This design was run with modified .lib files in place of the original ASAP7 PDK's. Gate delays, capacitances and power were changed (see the excerpt below), so these are not the results of the original ASAP7. The PDK's .lef, .gds and wire RC files are unchanged.

### config.mk
export PLATFORM = asap7
export DESIGN_NAME = esp_square_tx
export DESIGN_NICKNAME = d
export VERILOG_FILES = /design/src/rtl/esp_square_tx.sv
export SDC_FILE = /design/constraint.sdc
export NUM_CORES = 1
export LEC_CHECK = 0
export ABC_AREA = 1
export BC_NLDM_LIB_FILES = /design/modified/asap7sc7p5t_AO_RVT_FF_nldm_211120.lib /design/modified/asap7sc7p5t_INVBUF_RVT_FF_nldm_220122.lib /design/modified/asap7sc7p5t_OA_RVT_FF_nldm_211120.lib /design/modified/asap7sc7p5t_SIMPLE_RVT_FF_nldm_211120.lib /design/modified/asap7sc7p5t_SEQ_RVT_FF_nldm_220123.lib
export BUFFER_PORTS_ARGS = -buffer_cell BUFx2_ASAP7_75t_R
export CORE_MARGIN = 1.5
export CORE_UTILIZATION = 55
export CORNER = BC
export CTS_CLUSTER_DIAMETER = 10
export DETAILED_ROUTE_END_ITERATION = 16
export GPL_ROUTABILITY_DRIVEN = 0
export GPL_TIMING_DRIVEN = 0
export PLACE_DENSITY = 0.76
export REMOVE_ABC_BUFFERS = 1
export SYNTH_ARGS = -nofsm -noshare
export SYNTH_HDL_FRONTEND = slang
export SYNTH_SLANG_ARGS = --single-unit
export TNS_END_PERCENT = 1
### constraint.sdc
# times in ps, capacitances in fF
create_clock -name clock -period 440 [get_ports clock]
set_input_delay 0 -clock clock [delete_from_list [all_inputs] [get_ports clock]]
set_output_delay 0 -clock clock [all_outputs]
set_load 0.5 [all_outputs]
### src/rtl/esp_square_tx.sv
`default_nettype none
// ============================================================================
//  Module      : esp_square_tx
//  Description : UART 8N1 transmitter toward the ESP. Each generated target
//                square (latched on salvaNova) is sent as one byte
//                {2'b01, coluna, linha}; enviaFim sends an end-of-game marker
//                byte. Requests land in small holding registers first so they
//                are never lost while a frame is on the line.
//  Revision    : 1.0 - initial release
// ============================================================================
module esp_square_tx #(
  parameter int          CLKS_PER_BIT = 434,
  parameter logic [7:0]  FIM_BYTE     = 8'hFF
) (
  input  logic       clock,
  input  logic       reset,
  input  logic [2:0] linhaGerada,
  input  logic [2:0] colunaGerada,
  input  logic       salvaNova,
  input  logic       enviaFim,
  output logic       tx,
  output logic       ocupado,
  output logic       sobrescrito,
  output logic [3:0] db_estado
);

  // Baud counter runs 0..CLKS_PER_BIT-1; keep at least one bit of width.
  localparam int              CNT_W     = (CLKS_PER_BIT > 1) ? $clog2(CLKS_PER_BIT) : 1;
  localparam logic [CNT_W-1:0] BAUD_LAST = CNT_W'(CLKS_PER_BIT - 1);

  // FSM encoding doubles as the hex-display code.
  localparam logic [1:0] S_OCIOSO = 2'd0;
  localparam logic [1:0] S_INICIO = 2'd1;
  localparam logic [1:0] S_DADOS  = 2'd2;
  localparam logic [1:0] S_PARADA = 2'd3;

  logic [1:0]       state;
  logic [1:0]       state_next;

  // Holding registers: one-entry square buffer and the end-of-game flag.
  logic             pend_q_valid;
  logic [7:0]       pend_q_byte;
  logic             pend_f;

  // Serializer datapath.
  logic [7:0]       frame_data;
  logic [CNT_W-1:0] baud_cnt;
  logic [2:0]       bit_idx;
  logic             tx_next;

  logic             bit_done;
  logic             load_sq;
  logic             load_fim;
  logic [7:0]       square_byte;

  // The top two bits 01 keep a square byte distinct from the marker byte.
  assign square_byte = {2'b01, colunaGerada, linhaGerada};

  // End of the current bit period.
  assign bit_done = (baud_cnt == BAUD_LAST);

  // Loading happens only from idle; a pending square wins over the marker.
  assign load_sq  = (state == S_OCIOSO) && pend_q_valid;
  assign load_fim = (state == S_OCIOSO) && !pend_q_valid && pend_f;

  // State register.
  always_ff @(posedge clock) begin
    if (!reset) begin
      state <= S_OCIOSO;
    end else begin
      state <= state_next;
    end
  end

  // Next-state logic: each non-idle state lasts whole bit periods.
  always_comb begin
    state_next = state;
    case (state)
      S_OCIOSO: begin
        if (pend_q_valid || pend_f) begin
          state_next = S_INICIO;
        end
      end
      S_INICIO: begin
        if (bit_done) begin
          state_next = S_DADOS;
        end
      end
      S_DADOS: begin
        if (bit_done && (bit_idx == 3'd7)) begin
          state_next = S_PARADA;
        end
      end
      S_PARADA: begin
        if (bit_done) begin
          state_next = S_OCIOSO;
        end
      end
      default: state_next = S_OCIOSO;
    endcase
  end

  // FSM outputs: line level for the next cycle, busy flag and display code.
  always_comb begin
    tx_next   = 1'b1;
    ocupado   = (state != S_OCIOSO) || pend_q_valid || pend_f;
    db_estado = {2'b00, state};
    case (state)
      S_OCIOSO: tx_next = 1'b1;
      S_INICIO: tx_next = 1'b0;
      S_DADOS:  tx_next = frame_data[bit_idx];
      S_PARADA: tx_next = 1'b1;
      default:  tx_next = 1'b1;
    endcase
  end

  // Request capture. A request always lands in the holding registers; when a
  // square is loaded on the same edge a new one arrives, the new one is kept
  // and nothing counts as overwritten.
  always_ff @(posedge clock) begin
    if (!reset) begin
      pend_q_valid <= 1'b0;
      pend_q_byte  <= 8'h00;
      pend_f       <= 1'b0;
      sobrescrito  <= 1'b0;
    end else begin
      if (salvaNova) begin
        pend_q_valid <= 1'b1;
        pend_q_byte  <= square_byte;
        if (pend_q_valid && !load_sq) begin
          sobrescrito <= 1'b1;
        end
      end else if (load_sq) begin
        pend_q_valid <= 1'b0;
      end

      if (enviaFim) begin
        pend_f <= 1'b1;
      end else if (load_fim) begin
        pend_f <= 1'b0;
      end
    end
  end

  // Baud timing, bit index and frame byte; all held at zero while idle.
  always_ff @(posedge clock) begin
    if (!reset) begin
      baud_cnt   <= '0;
      bit_idx    <= 3'd0;
      frame_data <= 8'h00;
    end else if (state == S_OCIOSO) begin
      baud_cnt <= '0;
      bit_idx  <= 3'd0;
      if (load_sq) begin
        frame_data <= pend_q_byte;
      end else if (load_fim) begin
        frame_data <= FIM_BYTE;
      end
    end else begin
      baud_cnt <= bit_done ? '0 : (baud_cnt + CNT_W'(1));
      if ((state == S_DADOS) && bit_done) begin
        bit_idx <= bit_idx + 3'd1;
      end
    end
  end

  // Registered line driver so the pin never glitches; reset forces idle-high.
  always_ff @(posedge clock) begin
    if (!reset) begin
      tx <= 1'b1;
    end else begin
      tx <= tx_next;
    end
  end

endmodule
`default_nettype wire

### asap7_excerpts/config.mk
# From asap7/config.mk (excerpt)
# The design's config.mk overrides what is set with ?=.
export DONT_USE_CELLS          = *x1p*_ASAP7* *xp*_ASAP7*
export DONT_USE_CELLS          += SDF* ICG*
export PLACE_DENSITY ?= 0.60
export MIN_ROUTING_LAYER       ?= M2
export MIN_CLK_ROUTING_LAYER   ?= M4
export MAX_ROUTING_LAYER       ?= M7
### asap7_excerpts/tech.lef
# From asap7/lef/asap7_tech_1x_201209.lef (excerpt)
LAYER M1
  TYPE ROUTING ;
  DIRECTION VERTICAL ;
  PITCH 0.036 ;
  WIDTH 0.018 ;
END M1
LAYER M2
  TYPE ROUTING ;
  DIRECTION HORIZONTAL ;
  WIDTH 0.018 ;
  PITCH 0.045 0.036 ;
END M2
LAYER M3
  TYPE ROUTING ;
  DIRECTION VERTICAL ;
  PITCH 0.036 ;
  WIDTH 0.018 ;
END M3
LAYER M4
  TYPE ROUTING ;
  DIRECTION HORIZONTAL ;
  PITCH 0.048 ;
  WIDTH 0.024 ;
END M4
LAYER M5
  TYPE ROUTING ;
  DIRECTION VERTICAL ;
  PITCH 0.048 ;
  WIDTH 0.024 ;
END M5
LAYER M6
  TYPE ROUTING ;
  DIRECTION HORIZONTAL ;
  PITCH 0.064 ;
  WIDTH 0.032 ;
END M6
LAYER M7
  TYPE ROUTING ;
  DIRECTION VERTICAL ;
  PITCH 0.064 ;
  WIDTH 0.032 ;
  TYPE ROUTING ;
  DIRECTION VERTICAL ;
END M7
# From asap7/lef/asap7sc7p5t_28_R_1x_220121a.lef (excerpt)
SITE asap7sc7p5t
  CLASS CORE ;
  SIZE 0.054 BY 0.270 ;
END asap7sc7p5t
### asap7_excerpts/setRC.tcl
# From asap7/setRC.tcl (excerpt)
# kohm/um and fF/um, for estimates until the routed wires are extracted.
set_layer_rc -layer M2 -resistance 4.62311E-02 -capacitance 1.84542E-01
set_layer_rc -layer M3 -resistance 3.63251E-02 -capacitance 1.53955E-01
set_layer_rc -layer M4 -resistance 2.03083E-02 -capacitance 1.89434E-01
set_layer_rc -layer M5 -resistance 1.93005E-02 -capacitance 1.71593E-01
set_layer_rc -layer M6 -resistance 1.18619E-02 -capacitance 1.76146E-01
set_layer_rc -layer M7 -resistance 1.25311E-02 -capacitance 1.47030E-01
set_wire_rc -signal -resistance 3.23151E-02 -capacitance 1.73323E-01
set_wire_rc -clock -resistance 5.13971E-02 -capacitance 1.44549E-01
### asap7_excerpts/modified/cells.lib
/* modified .lib (not the original values) */
/* Excerpt of the modified library that the flow read. It holds, for a selection of cell families,
   the type with the most total area after synthesis of the first run. It also covers part of the
   worst setup path after synthesis of the first run. Some of that path's arcs have their delay
   table, with only the index points near the path's slews and loads. The other tables are samples,
   cut to their first index points. All files have the units and conditions of the first. Other
   cells, attributes and tables are omitted. */
/* /design/modified/asap7sc7p5t_AO_RVT_FF_nldm_211120.lib (modified) */
library (asap7sc7p5t_AO_RVT_FF_nldm_211120) {
  delay_model : table_lookup;
  capacitive_load_unit (1,ff);
  leakage_power_unit : "1pW";
  time_unit : "1ps";
  voltage_unit : "1V";
  nom_voltage : 0.77;
  lu_table_template (delay_template_7x7_x1) {
    variable_1 : input_net_transition;
    variable_2 : total_output_net_capacitance;
  }
  cell (AOI221x1_ASAP7_75t_R) {
    area : 0.20412;
    leakage_power () {
      value : 85.0706;
    }
    pin (Y) {
      direction : output;
      function : "(!A1 * !B1 * !C) + (!A1 * !B2 * !C) + (!A2 * !B1 * !C) + (!A2 * !B2 * !C)";
      timing () {
        related_pin : "A1";
        timing_sense : negative_unate;
        timing_type : combinational;
        cell_rise (delay_template_7x7_x1) {
          index_1 ("5, 10, 20");
          index_2 ("0.72, 1.44, 2.88");
          values ( \
            "18.1676, 23.1141, 32.8427", \
            "19.976, 24.985, 34.755", \
            "22.7505, 28.1242, 38.0571" \
          );
        }
      }
    }
    pin (A1) {
      direction : input;
      capacitance : 0.907367;
      rise_capacitance : 0.8915;
      fall_capacitance : 0.907367;
    }
    pin (A2) {
      direction : input;
      capacitance : 0.864629;
      rise_capacitance : 0.855348;
      fall_capacitance : 0.864629;
    }
    pin (B1) {
      direction : input;
      capacitance : 0.909594;
      rise_capacitance : 0.895096;
      fall_capacitance : 0.909594;
    }
    pin (B2) {
      direction : input;
      capacitance : 0.871594;
      rise_capacitance : 0.862992;
      fall_capacitance : 0.871594;
    }
    pin (C) {
      direction : input;
      capacitance : 0.886607;
      rise_capacitance : 0.886607;
      fall_capacitance : 0.885514;
    }
  }
}
/* /design/modified/asap7sc7p5t_INVBUF_RVT_FF_nldm_220122.lib (modified) */
library (asap7sc7p5t_INVBUF_RVT_FF_nldm_211120) {
  lu_table_template (delay_template_7x7_x1) {
    variable_1 : input_net_transition;
    variable_2 : total_output_net_capacitance;
  }
  cell (BUFx2_ASAP7_75t_R) {
    area : 0.0729;
    leakage_power () {
      value : 92.1973;
    }
    pin (Y) {
      direction : output;
      function : "A";
      timing () {
        related_pin : "A";
        timing_sense : positive_unate;
        timing_type : combinational;
        cell_rise (delay_template_7x7_x1) {
          index_1 ("5, 10, 20");
          index_2 ("1.44, 2.88");
          values ( \
            "13.0897, 15.4487", \
            "14.6625, 17.0155", \
            "17.4499, 19.7882" \
          );
        }
      }
    }
    pin (A) {
      direction : input;
      capacitance : 0.611665;
      rise_capacitance : 0.611665;
      fall_capacitance : 0.611308;
    }
  }
  cell (INVx1_ASAP7_75t_R) {
    area : 0.04374;
    leakage_power () {
      value : 48.9243;
    }
    pin (Y) {
      direction : output;
      function : "!A";
    }
    pin (A) {
      direction : input;
      capacitance : 0.663205;
      rise_capacitance : 0.663168;
      fall_capacitance : 0.663205;
    }
  }
  cell (INVx2_ASAP7_75t_R) {
    area : 0.05832;
    pin (Y) {
      direction : output;
      function : "!A";
      timing () {
        related_pin : "A";
        timing_sense : negative_unate;
        timing_type : combinational;
        cell_rise (delay_template_7x7_x1) {
          index_1 ("10, 20");
          index_2 ("1.44, 2.88, 5.76");
          values ( \
            "8.09791, 11.0028, 15.9062", \
            "10.654, 14.5291, 20.4322" \
          );
        }
      }
    }
    pin (A) {
      direction : input;
      capacitance : 1.28084;
      rise_capacitance : 1.27991;
      fall_capacitance : 1.28084;
    }
  }
}
/* /design/modified/asap7sc7p5t_OA_RVT_FF_nldm_211120.lib (modified) */
library (asap7sc7p5t_OA_RVT_FF_nldm_211120) {
  lu_table_template (delay_template_7x7_x1) {
    variable_1 : input_net_transition;
    variable_2 : total_output_net_capacitance;
  }
  power_lut_template (power_template_7x7_x1) {
    variable_1 : input_transition_time;
    variable_2 : total_output_net_capacitance;
  }
  cell (OAI21x1_ASAP7_75t_R) {
    area : 0.11664;
    leakage_power () {
      value : 124.541;
    }
    pin (Y) {
      direction : output;
      function : "(!A1 * !A2) + (!B)";
      timing () {
        related_pin : "A1";
        timing_sense : negative_unate;
        timing_type : combinational;
        cell_rise (delay_template_7x7_x1) {
          index_1 ("5, 10");
          index_2 ("0.72, 1.44, 2.88");
          values ( \
            "8.38651, 10.494, 14.5717", \
            "10.0425, 12.1169, 16.2071" \
          );
        }
      }
      internal_power () {
        related_pin : "B";
        when : "(!A1 * A2)";
        rise_power (power_template_7x7_x1) {
          index_1 ("5, 10");
          index_2 ("0.72, 1.44");
          values ( \
            "0.515581, 0.52555", \
            "0.503637, 0.509652" \
          );
        }
      }
    }
    pin (A1) {
      direction : input;
      capacitance : 1.31356;
      rise_capacitance : 1.31356;
      fall_capacitance : 1.29842;
    }
    pin (A2) {
      direction : input;
      capacitance : 1.14366;
      rise_capacitance : 1.14227;
      fall_capacitance : 1.14366;
    }
    pin (B) {
      direction : input;
      capacitance : 1.46162;
      rise_capacitance : 1.46097;
      fall_capacitance : 1.46162;
    }
  }
}
/* /design/modified/asap7sc7p5t_SIMPLE_RVT_FF_nldm_211120.lib (modified) */
library (asap7sc7p5t_SIMPLE_RVT_FF_nldm_250407) {
  lu_table_template (delay_template_7x7) {
    variable_1 : input_net_transition;
    variable_2 : total_output_net_capacitance;
  }
  power_lut_template (power_template_7x7) {
    variable_1 : input_transition_time;
    variable_2 : total_output_net_capacitance;
  }
  cell (AND2x2_ASAP7_75t_R) {
    area : 0.08748;
    cell_leakage_power : 108.754;
    leakage_power () {
      value : 108.754;
    }
    pin (Y) {
      direction : output;
      function : "(A * B)";
    }
    pin (A) {
      direction : input;
      capacitance : 0.582493;
      rise_capacitance : 0.582493;
      fall_capacitance : 0.570863;
    }
    pin (B) {
      direction : input;
      capacitance : 0.594321;
      rise_capacitance : 0.593423;
      fall_capacitance : 0.594321;
    }
  }
  cell (AND4x2_ASAP7_75t_R) {
    area : 0.11664;
    pin (Y) {
      direction : output;
      function : "(A * B * C * D)";
      timing () {
        related_pin : "A";
        timing_sense : positive_unate;
        timing_type : combinational;
        cell_rise (delay_template_7x7) {
          index_1 ("20, 40");
          index_2 ("2.88, 5.76");
          values ( \
            "35.5596, 41.6735", \
            "41.1855, 47.347" \
          );
        }
      }
    }
    pin (A) {
      direction : input;
      capacitance : 0.676553;
      rise_capacitance : 0.675441;
      fall_capacitance : 0.676553;
    }
    pin (B) {
      direction : input;
      capacitance : 0.632051;
      rise_capacitance : 0.632051;
      fall_capacitance : 0.620797;
    }
    pin (C) {
      direction : input;
      capacitance : 0.629708;
      rise_capacitance : 0.629708;
      fall_capacitance : 0.61809;
    }
    pin (D) {
      direction : input;
      capacitance : 0.647971;
      rise_capacitance : 0.647971;
      fall_capacitance : 0.635377;
    }
  }
  cell (NAND2x1_ASAP7_75t_R) {
    area : 0.08748;
    cell_leakage_power : 95.6599;
    leakage_power () {
      value : 95.6599;
    }
    pin (Y) {
      direction : output;
      function : "(!A) + (!B)";
      timing () {
        related_pin : "B";
        timing_sense : negative_unate;
        timing_type : combinational;
        cell_fall (delay_template_7x7) {
          index_1 ("5, 10, 20, 40");
          index_2 ("0.72, 1.44, 2.88, 5.76");
          values ( \
            "4.87644, 6.34525, 9.18412, 14.785", \
            "5.96602, 7.72498, 10.6237, 16.2383", \
            "7.22541, 9.56032, 13.2708, 19.1763", \
            "8.6533, 11.7868, 16.6949, 24.3539" \
          );
        }
      }
      internal_power () {
        related_pin : "B";
        rise_power (power_template_7x7) {
          index_1 ("5, 10, 20");
          index_2 ("0.72, 1.44, 2.88");
          values ( \
            "0.292661, 0.319973, 0.344963", \
            "0.266924, 0.29062, 0.318182", \
            "0.257825, 0.272001, 0.291019" \
          );
        }
      }
    }
    pin (A) {
      direction : input;
      capacitance : 1.4782;
      rise_capacitance : 1.4782;
      fall_capacitance : 1.43207;
    }
    pin (B) {
      direction : input;
      capacitance : 1.48035;
      rise_capacitance : 1.47815;
      fall_capacitance : 1.48035;
    }
  }
  cell (NOR2x1_ASAP7_75t_R) {
    area : 0.08748;
    cell_leakage_power : 43.1205;
    leakage_power () {
      value : 43.1205;
    }
    pin (Y) {
      direction : output;
      function : "(!A * !B)";
    }
    pin (A) {
      direction : input;
      capacitance : 1.39448;
      rise_capacitance : 1.34752;
      fall_capacitance : 1.39448;
    }
    pin (B) {
      direction : input;
      capacitance : 1.41336;
      rise_capacitance : 1.41336;
      fall_capacitance : 1.41085;
    }
  }
  cell (NOR2x2_ASAP7_75t_R) {
    area : 0.1458;
    pin (Y) {
      direction : output;
      function : "(!A * !B)";
      timing () {
        related_pin : "A";
        timing_sense : negative_unate;
        timing_type : combinational;
        cell_rise (delay_template_7x7) {
          index_1 ("40, 80");
          index_2 ("1.44, 2.88, 5.76, 11.52");
          values ( \
            "16.4492, 20.5861, 27.6803, 39.783", \
            "19.9377, 25.4439, 34.4415, 49.2" \
          );
        }
      }
    }
    pin (A) {
      direction : input;
      capacitance : 2.69864;
      rise_capacitance : 2.60964;
      fall_capacitance : 2.69864;
    }
    pin (B) {
      direction : input;
      capacitance : 2.85002;
      rise_capacitance : 2.85002;
      fall_capacitance : 2.84462;
    }
  }
  cell (OR3x1_ASAP7_75t_R) {
    area : 0.08748;
    cell_leakage_power : 75.719;
    leakage_power () {
      value : 75.719;
    }
    pin (Y) {
      direction : output;
      function : "(A) + (B) + (C)";
      timing () {
        related_pin : "A";
        timing_sense : positive_unate;
        timing_type : combinational;
        cell_rise (delay_template_7x7) {
          index_1 ("5, 10");
          index_2 ("0.72, 1.44");
          values ( \
            "18.0738, 21.8396", \
            "20.6199, 24.3905" \
          );
        }
      }
    }
    pin (A) {
      direction : input;
      capacitance : 0.594862;
      rise_capacitance : 0.594862;
      fall_capacitance : 0.593745;
    }
    pin (B) {
      direction : input;
      capacitance : 0.558;
      rise_capacitance : 0.547329;
      fall_capacitance : 0.558;
    }
    pin (C) {
      direction : input;
      capacitance : 0.588104;
      rise_capacitance : 0.576178;
      fall_capacitance : 0.588104;
    }
  }
  cell (TIELOx1_ASAP7_75t_R) {
    area : 0.04374;
    cell_leakage_power : 1.64235;
    leakage_power () {
      value : 1.64235;
    }
    pin (L) {
      direction : output;
      function : "0";
    }
  }
  cell (XOR2x2_ASAP7_75t_R) {
    area : 0.16038;
    cell_leakage_power : 167.183;
    leakage_power () {
      value : 167.183;
    }
    pin (Y) {
      direction : output;
      function : "(A * !B) + (!A * B)";
      timing () {
        related_pin : "A";
        timing_sense : non_unate;
        timing_type : combinational;
        cell_rise (delay_template_7x7) {
          index_1 ("10, 20");
          index_2 ("1.44, 2.88");
          values ( \
            "23.9633, 26.4891", \
            "26.4525, 28.9804" \
          );
        }
      }
    }
    pin (A) {
      direction : input;
      capacitance : 1.2647;
      rise_capacitance : 1.16677;
      fall_capacitance : 1.2647;
    }
    pin (B) {
      direction : input;
      capacitance : 1.37381;
      rise_capacitance : 1.37381;
      fall_capacitance : 1.3655;
    }
  }
}
/* /design/modified/asap7sc7p5t_SEQ_RVT_FF_nldm_220123.lib (modified) */
library (asap7sc7p5t_SEQ_RVT_FF_nldm_220123) {
  lu_table_template (delay_template_7x7) {
    variable_1 : input_net_transition;
    variable_2 : total_output_net_capacitance;
  }
  power_lut_template (passive_power_template_7x1) {
    variable_1 : input_transition_time;
  }
  cell (DFFHQNx1_ASAP7_75t_R) {
    area : 0.2916;
    leakage_power () {
      value : 168.782;
    }
    pin (QN) {
      direction : output;
      function : "IQN";
      timing () {
        related_pin : "CLK";
        timing_sense : non_unate;
        timing_type : rising_edge;
        cell_fall (delay_template_7x7) {
          index_1 ("5, 10, 20");
          index_2 ("5.76, 11.52");
          values ( \
            "67.0659, 86.7201", \
            "69.0988, 88.7335", \
            "72.7068, 92.3818" \
          );
        }
      }
    }
    pin (CLK) {
      direction : input;
      capacitance : 0.53767;
      rise_capacitance : 0.532972;
      fall_capacitance : 0.53767;
      internal_power () {
        when : "(!D * !QN)";
        fall_power (passive_power_template_7x1) {
          index_1 ("5, 10, 20");
          values ( \
            "1.03651, 1.02815, 1.0207" \
          );
        }
      }
    }
    pin (D) {
      direction : input;
      capacitance : 0.639991;
      rise_capacitance : 0.639991;
      fall_capacitance : 0.637834;
    }
    ff (IQN,IQNN) {
      clocked_on : "CLK";
      next_state : "!D";
    }
  }
}
The following results are with the modified .lib, not the original.
The excerpt's cells in the synthesized netlist of the first run
{"cell": "DFFHQNx1", "n": 33, "total_area_um2": 9.623}
{"cell": "OAI21x1", "n": 15, "total_area_um2": 1.750}
{"cell": "NAND2x1", "n": 19, "total_area_um2": 1.662}
{"cell": "AOI221x1", "n": 7, "total_area_um2": 1.429}
{"cell": "INVx1", "n": 29, "total_area_um2": 1.268}
{"cell": "AND2x2", "n": 11, "total_area_um2": 0.962}
{"cell": "XOR2x2", "n": 5, "total_area_um2": 0.802}
{"cell": "NOR2x1", "n": 6, "total_area_um2": 0.525}
{"cell": "INVx2", "n": 7, "total_area_um2": 0.408}
{"cell": "BUFx2", "n": 4, "total_area_um2": 0.292}
{"cell": "NOR2x2", "n": 2, "total_area_um2": 0.292}
{"cell": "AND4x2", "n": 2, "total_area_um2": 0.233}
{"cell": "OR3x1", "n": 1, "total_area_um2": 0.087}
{"cell": "TIELOx1", "n": 1, "total_area_um2": 0.044}
{"cell": "other types (13)", "n": 41, "total_area_um2": 4.636}
{"cell": "all cells", "n": 183, "total_area_um2": 24.013}

Slew, load and delay along the worst setup path after synthesis of the first run
Ideal clock, no wire load.
{"block": "synth_path_start", "path_type": "register to register", "launch_clk_at_ps": 0.0}
{"cell": "DFFHQNx1", "arc": "CLK -> QN", "edge_in_out": "rise -> fall", "input_transition_ps": 0.0, "load_fF": 6.20, "cell_delay_ps": 66.6}
{"cell": "NOR2x2", "arc": "A -> Y", "edge_in_out": "fall -> rise", "input_transition_ps": 53.5, "load_fF": 3.18, "cell_delay_ps": 23.0}
{"cell": "AND4x2", "arc": "A -> Y", "edge_in_out": "rise -> rise", "input_transition_ps": 31.2, "load_fF": 4.08, "cell_delay_ps": 41.3}
{"cell": "NAND2x1", "arc": "B -> Y", "edge_in_out": "rise -> fall", "input_transition_ps": 23.5, "load_fF": 3.03, "cell_delay_ps": 14.2}
{"cell": "XOR2x2", "arc": "A -> Y", "edge_in_out": "fall -> rise", "input_transition_ps": 19.5, "load_fF": 1.48, "cell_delay_ps": 26.4}
{"cell": "NAND2x1", "arc": "B -> Y", "edge_in_out": "rise -> fall", "input_transition_ps": 9.3, "load_fF": 1.28, "cell_delay_ps": 7.1}
{"cell": "INVx2", "arc": "A -> Y", "edge_in_out": "fall -> rise", "input_transition_ps": 10.3, "load_fF": 0.64, "cell_delay_ps": 6.5}
{"block": "synth_path_end", "arrival_time_ps": 185.1, "required_ps": 420.0, "setup_slack_ps": 234.8}

The following results are with the modified .lib, not the original.
==> metrics.md, run 1 <==
| Metric | Value |
|---|---|
| Clock buffer depth | 2 |
| Max FO, Critical Path | 5 |
| Synth Cell Area | about 24 um^2 |
| R2R Path End | baud_cnt[8] |
| Fraction of layout cells with a size suffix above 1 | 0.411 |
| M2 wire length | between 150 and 200 um |
| R2R setup slack | 227 ps |
| RSZ-0062 raised after global routing | no |
| Area after DPL | between 20 and 30 um^2 |
| Hold-fix buffers, CTS | 23 |
| Setup violations, final | 0 |
| Dominant synthesized flop cell | DFFHQNx1 |
| Nets | between 200 and 250 |
| R2R Path Start | baud_cnt[0] |
| # DRC | 0 |
| Launch point of the worst path | state[1] |
| M4 WL | approximately 24 um |
| Slowest cell on crit path | DFFHQNx1 |
| Multi-input logic area | 12.0 um^2 |
| Warnings from Yosys | 1 |
| I/O pin count | 17 |
| Power per cell area | between 10000 and 15000 mW/mm^2 |
| Syn Inst Count | 183 |
| Fin area | about 29 um^2 |
| Post-DP HPWL | about 280 um |
| Reg clk slew, reported paths | roughly 25 ps |
| Final setup TNS | 0 ps |
| Async S/R FF share, synth | 0 |
| Fin crit period | ~210 ps |
| Tightest Hold Check Type | in -> reg |
| PostCTS Resize Cnt | 0 |
| Crit path max-delay family | flip-flops |
| Die Width | approximately 9.6 um |
| Fin cells | 272 |
| Number of port buffers | 14 |
| Critical path's largest stage delay | just under 80 ps |
| Final Cycle Share | 0.487 |
| Vias in the first global route | between 1500 and 2000 |
| Fin. max-slew vios | 0 |
| Sequential fraction of the synthesis area | 0.401 |
| Drt pass-1 iters | 2 |
| Total GRT Usage | 0.0545 |
| Startpoint types | flip-flop |
| Fillcell total | roughly 200 |
| Status | complete, no violations |
| Relative slew slack | 0.650 |
| Vias per Instance | between 5 and 6 |
| Clock sinks | 33 |
| Critical Path Stages | 3 |
| Setup Slack @ Placement | approximately 230 ps |
| Number of buffers created by CTS | 5 |
| Post-synthesis cell type count | 27 |
| Clock tree from TritonCTS | done |
| Antenna fix cells | 0 |
| Initial Utilization | 0.562 |
| Hold Violations, Final | 0 |
| Sequential cell area | between 9 and 10 um^2 |
| GRT Residual Overflow | 0 |
| First-pass GRT wire length | roughly 640 um |
| Worst path arrival time | ~210 ps |
| Root buffer cell | BUFx2 |
| R2R depth | 6 |
| H-tree depth | 2 |
| Fin worst setup slack | 226 ps |
| Peak VDD IR | ~0.0033 V |
| Largest net degree at the start of global routing | 14 |
| Die Y | around 9.6 um |
| Remaining antenna violation count | 0 |
| Post-DR wirelength/cell | 1.39 um |
| M3 wire len | around 180 um |
| DIE AREA | approximately 92 um^2 |
| Core area | about 43 um^2 |
| DRT iter0 DRCs | between 40 and 50 |
| DR top layer | M5 |
| Clock latency at the later pin of the worst-skew pair | around 39 ps |
| Crit-path cells | NAND2x2, OR3x1, BUFx2 |
| Routed vias | 1577 |
| Maxcap violations | 0 |
| Synth Register Bits | 33 |
| Avg Cell Area, Syn | approximately 0.13 um^2 |
| Crit path required time | about 440 ps |
| Commonest non-fill, non-tap cell in the layout | BUFx2 |
| Leak | approximately 20 nW |
| Area grow syn2layout | 19.2% |
| Placed cells | around 240 |
| Clk_skew | approximately 3.2 ps |
| Crit path buf inv count | 1 |
| Critical Path End | ocupado |
| Leading cell types in the layout, fill and taps excluded | 45 x BUFx2, 33 x DFFHQNx1, 29 x INVx1 |
| Setup CP Type | reg -> out |
| # rows | 24 |
| Routed WL | ~380 um |
| Post-CTS setup buffer count | 0 |
| Critical Path End Type | output port |
| Slew @ Worst Pin | roughly 110 ps |
| F_max | around 4.7 GHz |
| Layout Utilization | 0.670 |
-- metrics by stage --
step / hold slack [ps] / total power, W
global placement: 15.8 / 0.000288
finish: 1.77 / 0.000405
global route: 0.357 / 0.000413
detailed placement: 16.3 / 0.000290
CTS: 0.527 / 0.000404
floorplan: -3.77 / 0.000273
-- state kept, by name, summed over array words and instances, names as in the netlist, 2 cells and up --
register,count
baud_cnt,9
bit_idx,3
frame_data,8
pend_q_byte,7
state,2
-- cell usage after synthesis, types with 2 or more instances --
library cell	n	area, um^2
AND2x2	11	0.962
AND2x4	2	0.292
AND3x1	9	0.787
AND4x1	3	0.306
AND4x2	2	0.233
AO21x1	3	0.262
AOI221x1	7	1.43
BUFx2	4	0.292
BUFx3	3	0.262
DFFHQNx1	33	9.62
INVx1	29	1.27
INVx2	7	0.408
NAND2x1	19	1.66
NAND2x2	2	0.292
NAND3x1	4	0.642
NOR2x1	6	0.525
NOR2x2	2	0.292
OA211x2	7	0.816
OA21x2	4	0.408
OAI21x1	15	1.75
XOR2x2	5	0.802
-- kinds of logic (layout without fill, tap and decap cells) --
family	after synthesis	after routing	synth area share
and+or+nand+nor	61	61	0.253
buffers and inverters	45	85	0.0996
AOI/OAI and AO/OA	38	38	0.211
DFF	33	33	0.401
xor gates and xnor gates	5	5	0.0334
other	1	2	0.00182
-- worst register-to-register path, delay by kind of cell, from the launching register on --
kind                   cells  stage delay, ps
and+or+nand+nor            4              99
DFF                        1              76
buffers and inverters      1              13
AOI/OAI and AO/OA          1              13
-- where the power goes --
group          internal, W  switching, W  total (W)
Clock            0.0000723     0.0000406   0.000113
Sequential        0.000187     0.0000139   0.000201
Combinational    0.0000499     0.0000408  0.0000907
-- layout make-up --
cell class / count / share of cell area
tap: 48 / 0.0489
clock buffer: 7 / 0.0280
inverter: 38 / 0.0642
timing repair buffer: 40 / 0.102
tie: 2 / 0.00306
multi-input combinational: 104 / 0.418
sequential: 33 / 0.336
-- worst min path at each step --
| stage | endpoint | startpoint | slack [ps] | cells past startpoint |
|---|---|---|---|---|
| floorplan | state[0] | reset | -4 | 2 |
| global placement | pend_f | enviaFim | 16 | 2 |
| detailed placement | pend_f | enviaFim | 16 | 2 |
| CTS | pend_q_byte[5] | colunaGerada[2] | 0.5 | 4 |
| global route | pend_q_byte[3] | colunaGerada[0] | 0.4 | 4 |
| finish | pend_q_byte[0] | linhaGerada[0] | 2 | 4 |
-- per-layer routing --
metal / global-route usage / up-vias
M1: - / 667
M2: 0.118 / 851
M3: 0.105 / 46
M4: 0.0268 / 13
M5: 0.0165 / 0
M6: 0 / 0
M7: 0 / -
(Power assumes the default switching activity.)
==> inputs of run 2 (changes only) <==
- clock period: 440 -> 220 ps (I/O delays scaled with it)
The following results are with the modified .lib, not the original.
==> run 2 against run 1 <==
Net effect:
- via count down 0.38%
- first-iteration DRC count down 4.9%
- die area unchanged
- clock skew about the same
- wire length down 0.27%
- sequential share of layout area up 0.13 points
- cell count unchanged
- hold slack about the same
- total power up 100%
- setup slack worse by 220 ps
- critical path type is now reg -> reg
==> metrics.md, run 2 (synthesized netlist as in run 1, its figures left out) <==
| Metric | Value |
|---|---|
| Hold WS | about 1.8 ps |
| Relative slew slack | 0.650 |
| Commonest non-fill, non-tap cell in the layout | BUFx2 |
| Final setup TNS | 0 ps |
| Leading cell types in the layout, fill and taps excluded | 45 x BUFx2, 29 x INVx1, 29 x DFFHQNx1 |
| Top reg by flops | baud_cnt |
| Setup violations, final | 0 |
| Core area | roughly 43 um^2 |
| Peak VDD IR | 0.00666 V |
| Post-CTS setup buffer count | 0 |
| Routed WL | roughly 380 um |
| Post-DR wirelength/cell | 1.38 um |
| Critical path's largest stage delay | 78 ps |
| Post-DP HPWL | approximately 280 um |
| Critical Path End Type | flip-flop |
| Fillcell total | 205 |
| Final Cycle Share | 0.967 |
| Vias in the first global route | between 1500 and 2000 |
| Worst path arrival time | roughly 240 ps |
| Sequential cell area | between 9 and 10 um^2 |
| Fin. max-slew vios | 0 |
| H-tree depth | 2 |
| Max reg flops | 9 |
| M4 usage | 0.0268 |
| Crit-path cells | NOR2x1, NAND3x1, OAI21x1, INVx4, OAI21x1, NOR2x1 |
| Area grow syn2layout | 19.4% |
| First-pass GRT wire length | between 600 and 700 um |
| DRT iter0 DRCs | 39 |
| DIE AREA | roughly 90 um^2 |
| F_max | ~4.7 GHz |
| Maxcap violations | 0 |
| Crit path required time | about 250 ps |
| # rows | 24 |
| Clock latency at the later pin of the worst-skew pair | between 30 and 40 ps |
| Grt M2 use | 0.118 |
| Slew @ Worst Pin | around 110 ps |
| Status | complete, no violations |
| Routing usage on M3 | 0.105 |
| Vias per Instance | roughly 5.8 |
| Die Width | roughly 9.6 um |
| Clock tree from TritonCTS | done |
| Routed vias | approximately 1600 |
| Remaining antenna violation count | 0 |
| Initial Utilization | 0.562 |
| Placed cells | roughly 240 |
| Fin crit period | 213 ps |
| Total GRT Usage | 0.0545 |
| Root buffer cell | BUFx2 |
| Hold Violations, Final | 0 |
| Slowest cell on crit path | DFFHQNx1 |
| Nets | roughly 230 |
| Leak | roughly 20 nW |
| Largest regs | baud_cnt (9), frame_data (8), pend_q_byte (7) |
| I/O pin count | 17 |
| Startpoint types | flip-flop |
| Reg clk slew, reported paths | 25 ps |
| Clock buffer depth | 2 |
| Number of buffers created by CTS | 5 |
| # DRC | 0 |
| Fin cells | between 200 and 300 |
| Tightest Hold Check Type | in -> reg |
| Antenna fix cells | 0 |
| Clk_skew | about 3.2 ps |
| Number of port buffers | 14 |
| GRT Residual Overflow | 0 |
| Fraction of layout cells with a size suffix above 1 | 0.429 |
| Max FO, Critical Path | 8 |
| Clock sinks | 33 |
| Drt pass-1 iters | 2 |
| Die Y | between 9 and 10 um |
| Largest net degree at the start of global routing | 14 |
| GRT busiest layer | M2 |
| RSZ-0062 raised after global routing | no |
| Multi-input logic area | about 12 um^2 |
| Setup CP Type | reg -> reg |
| Power per cell area | between 20000 and 30000 mW/mm^2 |
-- run 2: cell types whose count changed in the layout (fill, tap and decap cells not counted) --
cell      before  now
DFFHQNx1      33   29
DFFHQNx2       0    4
-- run 2: area by class of cell --
class / count / share of cell area
sequential: 33 / 0.338
clock buffer: 7 / 0.0280
inverter: 38 / 0.0641
tap: 48 / 0.0488
timing repair buffer: 40 / 0.102
tie: 2 / 0.00305
multi-input combinational: 104 / 0.417
-- run 2: worst paths after layout --
path / start / endpoint / slack [ps] / depth (start not counted)
worst min-delay path: linhaGerada[0] / pend_q_byte[0] / 2 / 4
worst max register to register: baud_cnt[8] / baud_cnt[8] / 7 / 6
worst min register to register: baud_cnt[5] / baud_cnt[5] / 59 / 2
worst max-delay path: baud_cnt[8] / baud_cnt[8] / 7 / 6
-- run 2: worst max-delay path: cells and delay by family (launching register included) --
| kind | cells | cell delay, ps |
|---|---|---|
| flops | 1 | 78 |
| simple gates | 3 | 68 |
| compound gates | 2 | 33 |
| buf+inv | 1 | 19 |
-- run 2: what timing repair did --
| item | CTS | global route |
|---|---|---|
| gates resized for setup | 0 | 4 |
| endpoints found under the hold margin | 13 | 3 |
| hold buffers | 23 | 3 |
| endpoints found under the setup margin | 0 | 2 |
-- run 2: power by group --
group	switching [W]	internal, W
Combinational	0.0000816	0.0000992
Sequential	0.0000277	0.000377
Clock	0.0000812	0.000145
Total	0.000190	0.000620
-- run 2: metrics by stage --
step           cell area [um^2]  total power [W]  setup slack (ps)  utilization
6_report                   28.7         0.000811              7.24        0.672
3_3_place_gp               25.9         0.000576              7.40        0.607
2_1_floorplan              23.5         0.000547              14.8            -
5_1_grt                    28.7         0.000828              1.56        0.672
3_5_place_dp               25.9         0.000580              5.79        0.607
4_1_cts                    28.4         0.000808              5.19        0.665
-- run 2: per-layer routing --
layer,vias up,part of all wire,wire [um]
M7,-,0,0
M3,44,0.48,182
M2,847,0.43,160
M5,0,0.024,9
M6,0,0,0
M1,667,-,-
M4,13,0.061,23
==> inputs of run 3 (changes only) <==
- ABC_AREA: 1 -> default
- PLACE_DENSITY: 0.76 -> 0.77
The following results are with the modified .lib, not the original.
==> run 3 against run 2 <==
Net effect:
- the flow now finishes with violations (setup timing)
- combinational power shrank 50%
- cell count decreased by 5.5%
- clock power fell by 30%
- setup slack lost 19 ps
- design area is 3.8% lower
- synthesized cell count shrank 13%
- total power shrank 26%
- synthesized area decreased by 8.4%
- critical path depth shrank 2
==> metrics.md, run 3 <==
| Metric | Value |
|---|---|
| Sw Pwr | approximately 0.00012 W |
| Routed vias | ~1600 |
| Largest family of logic cells by synthesized area | simple AND/OR/NAND/NOR gates |
| Area grow syn2layout | 25.4% |
| Sequential cell area | approximately 9.7 um^2 |
| Vias in the first global route | ~1500 |
| Maxcap violations | 0 |
| Area after DPL | approximately 24 um^2 |
| I/O pin count | 17 |
| Peak VDD IR | 0.00525 V |
| R2R Path End | baud_cnt[8] |
| Top cells by count, synth | 33 x DFFHQNx1, 15 x INVx1, 15 x NAND2x1 |
| Sequential fraction of the synthesis area | 0.437 |
| Commonest non-fill, non-tap cell in the layout | BUFx2 |
| Post-DR wirelength/cell | approximately 1.6 um |
| Fin. max-slew vios | 0 |
| Synth top area share | 0.437 |
| Drt pass-1 iters | 3 |
| Largest net degree at the start of global routing | 16 |
| Synth Register Bits | 33 |
| Avg Cell Area, Syn | 0.138 um^2 |
| Number of port buffers | 14 |
| Worst path arrival time | between 200 and 300 ps |
| Fin area | around 28 um^2 |
| Clk_skew | 2.99 ps |
| Most frequent cell after synthesis | DFFHQNx1 |
| Hold depth | 3 |
| Hold Violations, Final | 0 |
| Vias per Instance | between 6 and 7 |
| Leading cell types in the layout, fill and taps excluded | 46 x BUFx2, 28 x DFFHQNx1, 15 x INVx1, 15 x NAND2x1, 13 x AND2x2 |
| Slew @ Worst Pin | 118 ps |
| DRT iter0 DRCs | between 40 and 50 |
| Clock network fraction of total power | 0.264 |
| Initial Utilization | 0.591 |
| Relative slew slack | 0.632 |
| Setup CP Type | reg -> reg |
| Dominant synthesized flop cell | DFFHQNx1 |
| Syn Inst Count | 160 |
| Startpoint types | flip-flop |
| Top cells by area, synth | DFFHQNx1 44%, NAND2x1 6.0%, AND2x2 5.2% |
| Routed WL | roughly 400 um |
| Setup violations, final | 8 |
| First-pass GRT wire length | approximately 650 um |
| Clock sinks | 33 |
| WHS Endpoint | sobrescrito |
| Fin cells | roughly 260 |
| Async S/R FF share, synth | 0 |
| R2R setup slack | -12 ps |
| Core area | 37.2 um^2 |
| Fraction of power spent switching nets | 0.193 |
| Fin crit period | 232 ps |
| Largest regs | baud_cnt (9), frame_data (8), pend_q_byte (7) |
| H-tree depth | 2 |
| Die Y | between 9 and 10 um |
| # rows | 22 |
| Hold WS | between 2 and 3 ps |
| Warnings from Yosys | 1 |
| Clock tree from TritonCTS | done |
| Clock buffer depth | 2 |
| Max FO, Critical Path | 2 |
| Leak | between 20 and 25 nW |
| Post-DP HPWL | 253 um |
| Number of buffers created by CTS | 5 |
| Post-synthesis compound-gate area fraction | 0.204 |
| Root buffer cell | BUFx2 |
| Reg clk slew, reported paths | 23 ps |
| Fillcell total | roughly 190 |
| Max reg flops | 9 |
| Sequential power share | 0.585 |
| # DRC | 0 |
| F_max | 4.32 GHz |
| Clock latency at the later pin of the worst-skew pair | approximately 38 ps |
| Tightest Hold Check Type | in -> reg |
| Power per cell area | between 20000 and 25000 mW/mm^2 |
| Fin worst setup slack | -11.7 ps |
| Fraction of layout cells with a size suffix above 1 | 0.498 |
| Final Cycle Share | 1.05 |
| Nets | around 220 |
| Multi-input logic area | about 11 um^2 |
| Post-synthesis cell type count | 33 |
| RSZ-0062 raised after global routing | yes |
| R2R depth | 4 |
| XOR/XNOR share of the synthesized area | 0.0146 |
| Simple-gate share of the synthesized area | 0.279 |
| Top reg by flops | baud_cnt |
| R2R Path Start | baud_cnt[1] |
| DIE AREA | between 80 and 90 um^2 |
| Placed cells | between 200 and 250 |
| Status | finished with violations |
| Die Width | approximately 9.3 um |
| Comb pwr share | 0.151 |
| Area leader, netlist | DFFHQNx1 |
| Internal Power | slightly below 0.0005 W |
| Crit path required time | approximately 250 ps |
| Synth Cell Area | 22.0 um^2 |
| Remaining antenna violation count | 0 |
| Critical Path End Type | flip-flop |
| Failing checks | setup timing |
| Total GRT Usage | 0.0568 |
| HP Start | reset |
| Antenna fix cells | 0 |
| Post-synthesis adder-cell area fraction | 0 |
| GRT Residual Overflow | 0 |
## run 3: worst max-delay path by stage
stage	startpoint	to	slack [ps]	cells after the start
after global placement	baud_cnt[0]	baud_cnt[8]	-72	4
after floorplan	baud_cnt[0]	baud_cnt[8]	-64	4
final	baud_cnt[1]	baud_cnt[8]	-12	4
after global routing	baud_cnt[1]	baud_cnt[6]	-15	6
after detailed placement	baud_cnt[0]	baud_cnt[8]	-72	4
after CTS	baud_cnt[0]	baud_cnt[8]	-12	4
## run 3: what timing repair did
action / CTS / global route
gates resized for setup: 7 / 1
setup endpoints to repair: 19 / 19
setup buffers: 10 / 3
pin swaps: 6 / 6
hold endpoints to repair: 11 / 0
hold buffers: 26 / 0
## run 3: cell families after synthesis
family | Yosys count
XOR/XNOR | 2
other | 1
AO/OA/AOI/OAI | 36
AND/OR/NAND/NOR | 64
buffers and inverters | 24
flip-flops | 33
## run 3: critical path, stage by stage, from the launching register on
cell      delay (ps)
DFFHQNx2          60
OR4x2             61
OR4x2             63
XOR2x2            27
AND2x4            15
## run 3: power by group through the flow
stage / combinational [W] / clock (W) / sequential (W)
after floorplan: 0.0000548 / 0 / 0.000363
after global placement: 0.0000684 / 0 / 0.000364
after global routing: 0.0000935 / 0.000165 / 0.000352
after detailed placement: 0.0000695 / 0 / 0.000364
final: 0.0000905 / 0.000159 / 0.000351
after CTS: 0.0000896 / 0.000159 / 0.000351
## run 3: metrics by stage
| step | setup WS (ps) | power [W] | utilization | setup TNS (ps) |
|---|---|---|---|---|
| floorplan | -63.6 | 0.000417 | - | -299 |
| global placement | -71.9 | 0.000432 | 0.636 | -481 |
| detailed placement | -72.4 | 0.000434 | 0.636 | -527 |
| CTS | -12.3 | 0.000599 | 0.732 | -49.1 |
| global route | -14.9 | 0.000610 | 0.741 | -130 |
| finish | -11.7 | 0.000600 | 0.741 | -65.4 |
## run 3: area by class of cell
type | count | share of cell area
Multi-Input combinational cell | 102 | 0.402
Sequential cell | 33 | 0.351
Timing Repair Buffer | 53 | 0.151
Tap cell | 44 | 0.0465
Inverter | 16 | 0.0259
Clock buffer | 7 | 0.0201
Tie cell | 2 | 0.00317
## run 3: metal layers
| metal | GRT usage | wire length, um |
|---|---|---|
| M2 | 0.123 | 158 |
| M3 | 0.108 | 198 |
| M4 | 0.0279 | 37 |
| M5 | 0.0183 | 10 |
| M6 | 0 | 0 |
| M7 | 0 | 0 |
